===== src/rtl/bit_sequencer_if.sv =====
// Handshake bundle between the operand/control side and the bit sequencer.
// The master issues start/operand and accepts bits; the slave is the sequencer.
interface bit_sequencer_if #(
    parameter int WIDTH = 16
);
    localparam int IDXW = $clog2(WIDTH);

    logic            start;
    logic [WIDTH-1:0] operand;
    logic            bit_ready;
    logic            bit_valid;
    logic            bit_out;
    logic [IDXW-1:0] bit_idx;
    logic            last;
    logic            busy;
    logic            done;

    modport master (
        output start, operand, bit_ready,
        input  bit_valid, bit_out, bit_idx, last, busy, done
    );

    modport slave (
        input  start, operand, bit_ready,
        output bit_valid, bit_out, bit_idx, last, busy, done
    );
endinterface


===== src/rtl/bit_sequencer.sv =====
// Captures an operand on start and streams it out one bit per accepted beat,
// LSB- or MSB-first, with an optional early exit once no set bits remain.
//
// state | meaning
// ------+--------------------------------------------------------------
// IDLE  | waiting for start; outputs quiet
// RUN   | presenting shadow[idx]; advance on bit_valid & bit_ready
// DONE  | single-cycle done pulse, then back to IDLE unconditionally
module bit_sequencer #(
    parameter int WIDTH      = 16,
    parameter int IDXW       = $clog2(WIDTH),
    parameter bit MSB_FIRST  = 1'b0,
    parameter bit EARLY_EXIT = 1'b0
) (
    input  logic              clk,
    input  logic              rst,
    bit_sequencer_if.slave    bus
);

    localparam logic [1:0] ST_IDLE = 2'd0;
    localparam logic [1:0] ST_RUN  = 2'd1;
    localparam logic [1:0] ST_DONE = 2'd2;

    localparam logic [IDXW-1:0] IDX_TOP   = IDXW'(WIDTH - 1);
    localparam logic [IDXW-1:0] IDX_FIRST = MSB_FIRST ? IDX_TOP : '0;
    localparam logic [IDXW-1:0] IDX_LAST  = MSB_FIRST ? '0 : IDX_TOP;
    // Early exit only makes sense when scanning upward.
    localparam bit EARLY = EARLY_EXIT && !MSB_FIRST;

    logic [1:0]       state;
    logic [WIDTH-1:0] shadow;
    logic [IDXW-1:0]  idx;
    logic             in_run;
    logic             hi_zero;
    logic             last_int;

    assign in_run   = (state == ST_RUN);
    assign hi_zero  = ((shadow >> idx) >> 1) == '0;
    assign last_int = in_run && ((idx == IDX_LAST) || (EARLY && hi_zero));

    always_ff @(posedge clk or posedge rst) begin
        if (rst) begin
            state  <= ST_IDLE;
            shadow <= '0;
            idx    <= '0;
        end else begin
            case (state)
                ST_IDLE: begin
                    if (bus.start) begin
                        shadow <= bus.operand;
                        idx    <= IDX_FIRST;
                        state  <= ST_RUN;
                    end
                end
                ST_RUN: begin
                    if (bus.bit_ready) begin
                        if (last_int)
                            state <= ST_DONE;
                        else if (MSB_FIRST)
                            idx <= idx - IDXW'(1);
                        else
                            idx <= idx + IDXW'(1);
                    end
                end
                ST_DONE: state <= ST_IDLE;
                default: state <= ST_IDLE;
            endcase
        end
    end

    // Everything below depends on registers only, never on inputs.
    assign bus.bit_valid = in_run;
    assign bus.bit_out   = in_run & shadow[idx];
    assign bus.bit_idx   = in_run ? idx : '0;
    assign bus.last      = last_int;
    assign bus.busy      = in_run || (state == ST_DONE);
    assign bus.done      = (state == ST_DONE);

endmodule


===== src/flat_wrapper.sv =====
// flat-port wrapper written by rule: the top's interface ports become plain ports
module bit_sequencer_flat 
#(
    parameter int WIDTH      = 16,
    parameter int IDXW       = $clog2(WIDTH),
    parameter bit MSB_FIRST  = 1'b0,
    parameter bit EARLY_EXIT = 1'b0
)
  (clk, rst, bus_start, bus_operand, bus_bit_ready, bus_bit_valid, bus_bit_out, bus_bit_idx, bus_last, bus_busy, bus_done);
  bit_sequencer_if #(.WIDTH(WIDTH)) bus_i ();
  input  logic clk;
  input  logic rst;
  input wire logic [$bits(bus_i.start)-1:0] bus_start;
  input wire logic [$bits(bus_i.operand)-1:0] bus_operand;
  input wire logic [$bits(bus_i.bit_ready)-1:0] bus_bit_ready;
  output wire logic [$bits(bus_i.bit_valid)-1:0] bus_bit_valid;
  output wire logic [$bits(bus_i.bit_out)-1:0] bus_bit_out;
  output wire logic [$bits(bus_i.bit_idx)-1:0] bus_bit_idx;
  output wire logic [$bits(bus_i.last)-1:0] bus_last;
  output wire logic [$bits(bus_i.busy)-1:0] bus_busy;
  output wire logic [$bits(bus_i.done)-1:0] bus_done;
  assign bus_i.start = bus_start;
  assign bus_i.operand = bus_operand;
  assign bus_i.bit_ready = bus_bit_ready;
  assign bus_bit_valid = bus_i.bit_valid;
  assign bus_bit_out = bus_i.bit_out;
  assign bus_bit_idx = bus_i.bit_idx;
  assign bus_last = bus_i.last;
  assign bus_busy = bus_i.busy;
  assign bus_done = bus_i.done;
  bit_sequencer #(.WIDTH(WIDTH), .IDXW(IDXW), .MSB_FIRST(MSB_FIRST), .EARLY_EXIT(EARLY_EXIT)) u_core (.clk(clk), .rst(rst), .bus(bus_i));
endmodule

===== config.mk =====
export PLATFORM = ihp-sg13g2
export DESIGN_NAME = bit_sequencer_flat
export DESIGN_NICKNAME = d
export VERILOG_FILES = /design/src/rtl/bit_sequencer_if.sv /design/src/rtl/bit_sequencer.sv /design/src/flat_wrapper.sv
export SDC_FILE = /design/constraint.sdc
export NUM_CORES = 1
export LEC_CHECK = 0
export BUFFER_PORTS_ARGS = -buffer_cell sg13g2_buf_2
export CAP_MARGIN = 20
export CORE_AREA = 30 30 93 96
export DETAILED_ROUTE_END_ITERATION = 6
export DIE_AREA = 0 0 123 126
export PLACE_DENSITY = 0.82
export SYNTH_ARGS = -nofsm -noshare
export SYNTH_HDL_FRONTEND = slang
export SYNTH_SLANG_ARGS = --single-unit
export TNS_END_PERCENT = 30

===== constraint.sdc =====
create_clock -name clk -period 1.65 [get_ports clk]
set_clock_uncertainty 0.2 [all_clocks]
set_input_delay 0.165 -clock clk [delete_from_list [all_inputs] [get_ports clk]]
set_output_delay 0.165 -clock clk [all_outputs]
set_load 0.02 [all_outputs]

### Word level (Yosys, flattened, before mapping)

Cells that the tools add are included.

| operators by class | value |
|---|---|
| reductions and logical operators | 7 |
| eq/ne operators | 7 |
| mux-type cells | 11 |
| add/sub/neg operators | 1 |
| bitwise logic cells | 1 |
| order comparisons | 1 |

Operators by type and width:

| kind | number |
|---|---|
| two-way mux 4 bit | 4 |
| inequality test 2 bit, second input constant | 4 |
| one-hot mux 4 bit (2 select lines) | 1 |
| two-way mux 2 bit | 3 |
| less-than comparator 4 x 5 -> 1 bit, second input constant | 1 |
| adder 4 x 1 -> 4 bit, second input constant | 1 |
| binary-select mux 1 bit (select 4 bit) | 1 |
| == test 4 bit, second input constant | 1 |
| one-hot mux 2 bit (2 select lines) | 1 |
| AND reduction 4 bit | 1 |
| AND reduction 3 bit | 1 |
| == test 2 x 1 -> 1 bit, second input constant | 1 |
| == test 2 bit, second input constant | 1 |
| logical NOT 2 bit | 1 |
| AND reduction 2 bit | 1 |
| nonzero test 2 bit | 1 |
| bitwise AND 1 bit | 1 |
| logical AND 1 bit | 1 |
| logical OR 1 bit | 1 |
| two-way mux 1 bit | 1 |

| storage, ports and cells | value |
|---|---|
| output and inout port bits | 9 |
| flip-flop bits (word level) | 22 |
| bits of input ports | 20 |
| logic and storage cells | 31 |

### Logic depth before layout (Yosys ltp)

Gate-level depths: netlist of the first run.

| logic depth | value |
|---|---|
| depth in word-level cells | 5 |
| mapped depth | 5 |
| depth with buffers taken out | 5 |

### Worst setup path after synthesis of the first run

No wires, ideal clock.

| timing | value |
|---|---|
| path kind | register to register |
| start point | register u_core.idx[1] |
| end point | register u_core.idx[0] |
| path buffers | 1 |
| required time | 1.328 ns |
| cell stages (with the launch flop) | 6 |
| library setup time | 0.122 ns |
| arrival | 0.847 ns |
| period minus slack after synthesis | 1.169 ns |
| path slack | 0.481 ns |
| cell sequence | dfrbpq_1 buf_8 nand3_1 nor3_2 nand2b_2 mux2_1 |

| on the way | value |
|---|---|
| word-level cells in the longest chain between the ends | 4 |

Ends and longest elaborated chain:

| what | line | text |
|---|---|---|
| start: declaration | bit_sequencer.sv:32 | `logic [IDXW-1:0] idx;` |
| start signal: assignment | bit_sequencer.sv:60 | `idx <= idx - IDXW'(1);` |
| start signal: assignment | bit_sequencer.sv:62 | `idx <= idx + IDXW'(1);` |
| == test 4 bit | bit_sequencer.sv:39 | `assign last_int = in_run && ((idx == IDX_LAST) \|\| (EARLY && hi_zero));` |
| logical AND 1 bit | bit_sequencer.sv:39 |  |
| named net bus_last | flat_wrapper.sv:19 | `output wire logic [$bits(bus_i.last)-1:0] bus_last;` |
| inequality test 2 bit (no line) | n/a |  |
| AND reduction 4 bit (no line) | n/a |  |

The timed path passes the listed nets, and every way through them passes these cells.
A chain may end at the register's enable or synchronous reset.

### Worst setup path after layout of the first run

| timing | value |
|---|---|
| start point | register u_core.idx[1] |
| end point | output port bus_bit_out |

| on the way | value |
|---|---|
| word-level cells in the longest chain between the ends | 3 |

Ends and longest elaborated chain:

| what | line | text |
|---|---|---|
| binary-select mux 1 bit (select 4 bit) | bit_sequencer.sv:73 | `assign bus.bit_out = in_run & shadow[idx];` |
| two-way mux 1 bit (implied by the code) | bit_sequencer.sv:73 |  |
| bitwise AND 1 bit | bit_sequencer.sv:73 |  |
| end: declaration | flat_wrapper.sv:17 | `output wire logic [$bits(bus_i.bit_out)-1:0] bus_bit_out;` |

No other way between the ends. The select of a mux whose other input is x is not followed.

==> results of run 1 <==
-- timing repair --
item / 4_1_cts / 5_1_grt
setup buffers: 0 / 0
hold endpoints to repair: 16 / 2
hold buffers: 16 / 1
-- power by group --
group | total [mW] | switching, mW | internal [mW]
sequential | 1.20 | 0.133 | 1.06
combinational | 0.792 | 0.326 | 0.466
clock | 0.166 | 0.102 | 0.0640
total | 2.15 | 0.561 | 1.59
-- logic make-up (layout without fill, tap and decap cells) --
group,after synthesis,in the layout,share of synthesized area [%]
simple gates,23,23,11.3
compound gates,9,9,4.33
buf+inv,10,64,6.40
flops,22,22,53.6
mux,22,22,24.4
-- cell usage in the layout, fill, tap and decap left out --
cell type	instances
buf_2	34
dfrbpq_1	22
dlygate4sd3_1	17
mux2_1	11
mux2_2	7
inv_1	7
buf_1	5
nand3_1	4
mux4_1	4
o21ai_1	4
nor2_1	4
nand2b_2	3
nor2b_1	3
a21oi_1	3
nand2_1	2
and2_1	2
nor2_2	1
inv_2	1
and3_1	1
nor3_2	1
or2_1	1
a21o_1	1
nor3_1	1
a22oi_1	1
-- stage by stage --
stage / instance area [um^2] / cells
detailed placement: 2220 / 116
global placement: 2220 / 116
global route: 2550 / 140
floorplan: 2010 / 86
finish: 2550 / 140
CTS: 2530 / 139
-- critical path: cells and delay by family, from the launching register on --
kind	cells	cell delay (ps)
flops	1	340
simple gates	1	50
buf+inv	1	110
compound gates	1	50
mux	2	410
-- flip-flops by register name, summed over array words and instances, names as in the netlist --
signal and count:
u_core.idx 4, u_core.state 2, u_core.shadow 16
-- synthesized netlist by cell type, drive strengths merged (3+ instances only) --
master   n  area share (%)
nor2     5             2.0
mux2    18              17
nand2b   3             2.2
inv      6             1.7
buf      4             4.7
nor2b    3             1.4
o21ai    4             1.8
dfrbpq  22              54
nand3    4             1.8
a21oi    3             1.4
mux4     4             7.6
-- metal layers --
metal / routed length [um] / global-route usage (%) / vias up
Metal2: 2000 / 8.43 / 339
Metal3: 1670 / 5.65 / 20
Metal1: - / - / 428
Metal4: 68 / 0 / 0
Metal5: 0 / 0 / -
-- final timing paths --
path / slack [ps] / endpoint / from
min reg2reg: 130 / u_core.shadow[6] / u_core.shadow[6]
max: 130 / bus_bit_out / u_core.idx[1]
min in group asynchronous: 90 / u_core.shadow[14] / rst
max in group asynchronous: 770 / u_core.shadow[9] / rst
min: 80 / u_core.idx[3] / bus_start
max reg2reg: 390 / u_core.idx[0] / u_core.idx[1]
-- area by class of cell --
class	instances	area, um^2
fill	191	1460
sequential	22	1080
multi-input combinational	54	806
timing repair buffer	51	577
clock buffer	5	45.4
inverter	6	34.5
clock inverter	2	10.9
==> impl_metrics.toml, run 1 <==
[floorplan]
core_um2 = 4010
ios = 29
die_h_um = 126
n_tap_cell = 0
die-area_um2 = 15500
rows = 17
start_util_pct = 50.2
die_x_um = 123

[drt]
drtPass1Iterations = 4
drt_iter0_markers = 30
num_vias = 787
ant_nets = 0
routed_via_density = 5.62
drc = 0
wl_um = 3740
wl_per_cell_um = 26.7

[setup_path]
arrival_ps = 1150
setup.worst_path.start_class = "flop"
cp.required_ps = 1280
endpoint_kind = "primary output"
reg2regPathDepth = 4
worst_path_largest_cell_delay_ps = 340
crit_type = "reg2out"
crit_chain = "mux4_1 -> mux2_1 -> nand3_1 -> o21ai_1 -> buf_2"
crit_slowest_cell = "dfrbpq_1"
cp_max_fo = 8

[global_routing]
grt_pass1_vias = 851
grt_pass1_wl_um = 5760
grt_overflow_total = 0
antenna_found_initial = 0
grt_max_degree = 9
track_usage_pct = 3.43

[pwr]
max-vdd-ir-drop_uv = 4620
powerDensity_nw_per_um2 = 844
power.leakage_nw = 111
total_power_mw = 2.15

[clock_network]
cts_tree = "done"
clk_transition_reported_paths_ps = 60
cts-buffers-inserted = 5
clock_sinks = 22
h-tree-depth = 2
cts_resized = 0
clk_latency_ps = 190
cts-root-buf = "buf_2"
clockBufferDepth = 2

[place]
io_buffers = 28
pre_cts_slack_ps = 348
hpwl_um = 2990
gp_congestion = 0.546

[hold_path]
min_path_cells = 4
hp-class = "in2reg"

[synthesis]
syn_area_per_cell_um2 = 23.4
seq_area_frac_synth_pct = 53.6
yosys_warnings = 1
synth-seq-cells = 22
synth_area_um2 = 2010
ys_types = 22
syn_inst = 86
syn_nets = 106
ys.flop_type = "dfrbpq_1"

[status]
status = "complete, no violations"

[timing]
finalCritPeriodShare_pct = 92.1
layout_setup_ws_ps = 131
drv_fanout = 0
worst_pin_slew_ps = 242
max_slew_margin_pct = 90.4
fmax_mhz = 658
finalHoldViolations = 0
rsz0062_at_grt = "false"
maxSlewViolCount = 0
fin_crit_ps = 1520
finalSetupViolCount = 0
hold_slack_ps = 80.3
fin_tns_setup_ps = 0

[cells_and_area]
diodes = 0
drive_gt1_share_pct = 33.6
fin_nets = 160
area.growth.synth_to_final_pct = 26.8
fin_util_pct = 63.6

[flow_run]
cap_viol_max_count = 0
Note: power is estimated with default switching activity, not from simulation.
==> run 2: changes to the inputs <==
--- a/config.mk
+++ b/config.mk
@@ -10,6 +10,7 @@
 export CORE_AREA = 30 30 93 96
 export DETAILED_ROUTE_END_ITERATION = 6
 export DIE_AREA = 0 0 123 126
+export GPL_TIMING_DRIVEN = 0
 export PLACE_DENSITY = 0.82
 export SYNTH_ARGS = -nofsm -noshare
 export SYNTH_HDL_FRONTEND = slang
==> impl_metrics.toml, run 2 (synthesis gave the netlist of run 1 again) <==
[setup_path]
crit_type = "reg2reg"
cp.required_ps = 1530
setup.worst_path.start_class = "flop"
cp_max_fo = 8
arrival_ps = 1310
endpoint_kind = "flop"

[floorplan]
die-area_um2 = 15500
die_h_um = 126
ios = 29
n_tap_cell = 0
die_x_um = 123
core_um2 = 4010
start_util_pct = 50.2
rows = 17

[cells_and_area]
final_common_cell = "buf_2"
largest_register_ffs = 16
finalNonFillerCells = 144
final_cell_mix = "buf_2, dfrbpq_1, dlygate4sd3_1"
area.growth.synth_to_final_pct = 31.4
top_register = "u_core.shadow"
design_area_um2 = 2640
diodes = 0
top_regs = "u_core.shadow: 16 flops, u_core.idx: 4 flops, u_core.state: 2 flops"
drive_gt1_share_pct = 34.7
fin_util_pct = 65.9
fin_nets = 164

[timing]
fmax_mhz = 697
worst_pin_slew_ps = 272
layout_setup_ws_ps = 215
rsz0062_at_grt = "false"
finalCritPeriodShare_pct = 87.0
max_slew_margin_pct = 89.1
finalHoldViolations = 0
finalSetupViolCount = 0
fin_crit_ps = 1430
fin_tns_setup_ps = 0
maxSlewViolCount = 0
hold_slack_ps = 122
drv_fanout = 0

[drt]
drc = 0
metal4_length_um = 40
metal3_length_um = 1820
routed_via_density = 5.76
top_layer_used = "Metal4"
drt_iter0_markers = 37
drtPass1Iterations = 3
wl_um = 4100
wl_metal2_um = 2240
num_vias = 829
ant_nets = 0
wl_per_cell_um = 28.4

[pwr]
powerDensity_nw_per_um2 = 852
p_sw_mw = 0.589
total_power_mw = 2.25
max-vdd-ir-drop_uv = 5430
p_comb_share_pct = 41.2
p_sw_share_pct = 26.2
power.leakage_nw = 108
power.internal_mw = 1.66
clkPwrFrac_pct = 7.6
p_seq_share_pct = 51.2

[place]
pre_cts_slack_ps = 213
place_inst = 120
gp_congestion = 0.541
hpwl_um = 3120
io_buffers = 28
placed_cell_area_um2 = 2310

[clock_network]
clk_latency_ps = 190
clockBufferDepth = 2
cts-buffers-inserted = 5
cts-root-buf = "buf_2"
clock_sinks = 22
clk_transition_reported_paths_ps = 60
cts_tree = "done"
h-tree-depth = 2

[global_routing]
grt_max_degree = 9
track_usage_pct = 3.77
grt_pass1_wl_um = 6240
antenna_found_initial = 0
grt_overflow_total = 0
grt_pass1_vias = 899

[status]
status = "complete, no violations"

[flow_run]
cap_viol_max_count = 0

[hold_path]
hp-class = "in2async"
==> run 2: area by class of cell <==
type | instances | area, um^2
Sequential cell | 22 | 1080
Clock buffer | 5 | 45.4
Fill cell | 187 | 1370
Multi-Input combinational cell | 54 | 806
Timing Repair Buffer | 51 | 575
Buffer | 4 | 94.3
Clock inverter | 2 | 10.9
Inverter | 6 | 34.5
==> run 2: worst max-delay path: stages (launching register included) <==
cell      delay, ps
dfrbpq_1        210
nand2b_2        130
nor2_2          230
buf_8           150
buf_1           190
mux2_1          200
==> run 2: repair_timing <==
item | in CTS | in global routing
setup buffers | 0 | 0
resized for setup | 0 | 0
hold buffers | 16 | 1
hold endpoints to repair | 16 | 1
endpoints found under the setup margin | 0 | 0
==> run 2: path summary, 6_finish.rpt <==
| check | start | endpoint | slack (ps) | cells after the start |
|---|---|---|---|---|
| worst max register to register | u_core.state[0] | u_core.shadow[6] | 220 | 5 |
| worst min register to register | u_core.shadow[2] | u_core.shadow[2] | 120 | 1 |
| worst max-delay path | u_core.state[0] | u_core.shadow[6] | 220 | 5 |
| worst min-delay path | rst | u_core.shadow[10] | 120 | 3 |
| max in group asynchronous | rst | u_core.shadow[13] | 660 | 5 |
| min in group clk | u_core.shadow[2] | u_core.shadow[2] | 120 | 1 |
==> run 2: metal layers <==
| layer | vias up | global-route usage (%) |
|---|---|---|
| Metal3 | 12 | 6.08 |
| Metal4 | 0 | 0 |
| Metal5 | - | 0 |
| Metal1 | 442 | - |
| Metal2 | 375 | 9.41 |
==> run 2: power groups by stage <==
stage | clock network, mW | logic (mW) | registers (mW)
4_1_cts | 0.178 | 0.934 | 1.16
5_1_grt | 0.197 | 1.00 | 1.17
6_report | 0.171 | 0.927 | 1.15
2_1_floorplan | 0 | 0.694 | 1.14
3_5_place_dp | 0 | 0.907 | 1.17
3_3_place_gp | 0 | 0.873 | 1.16
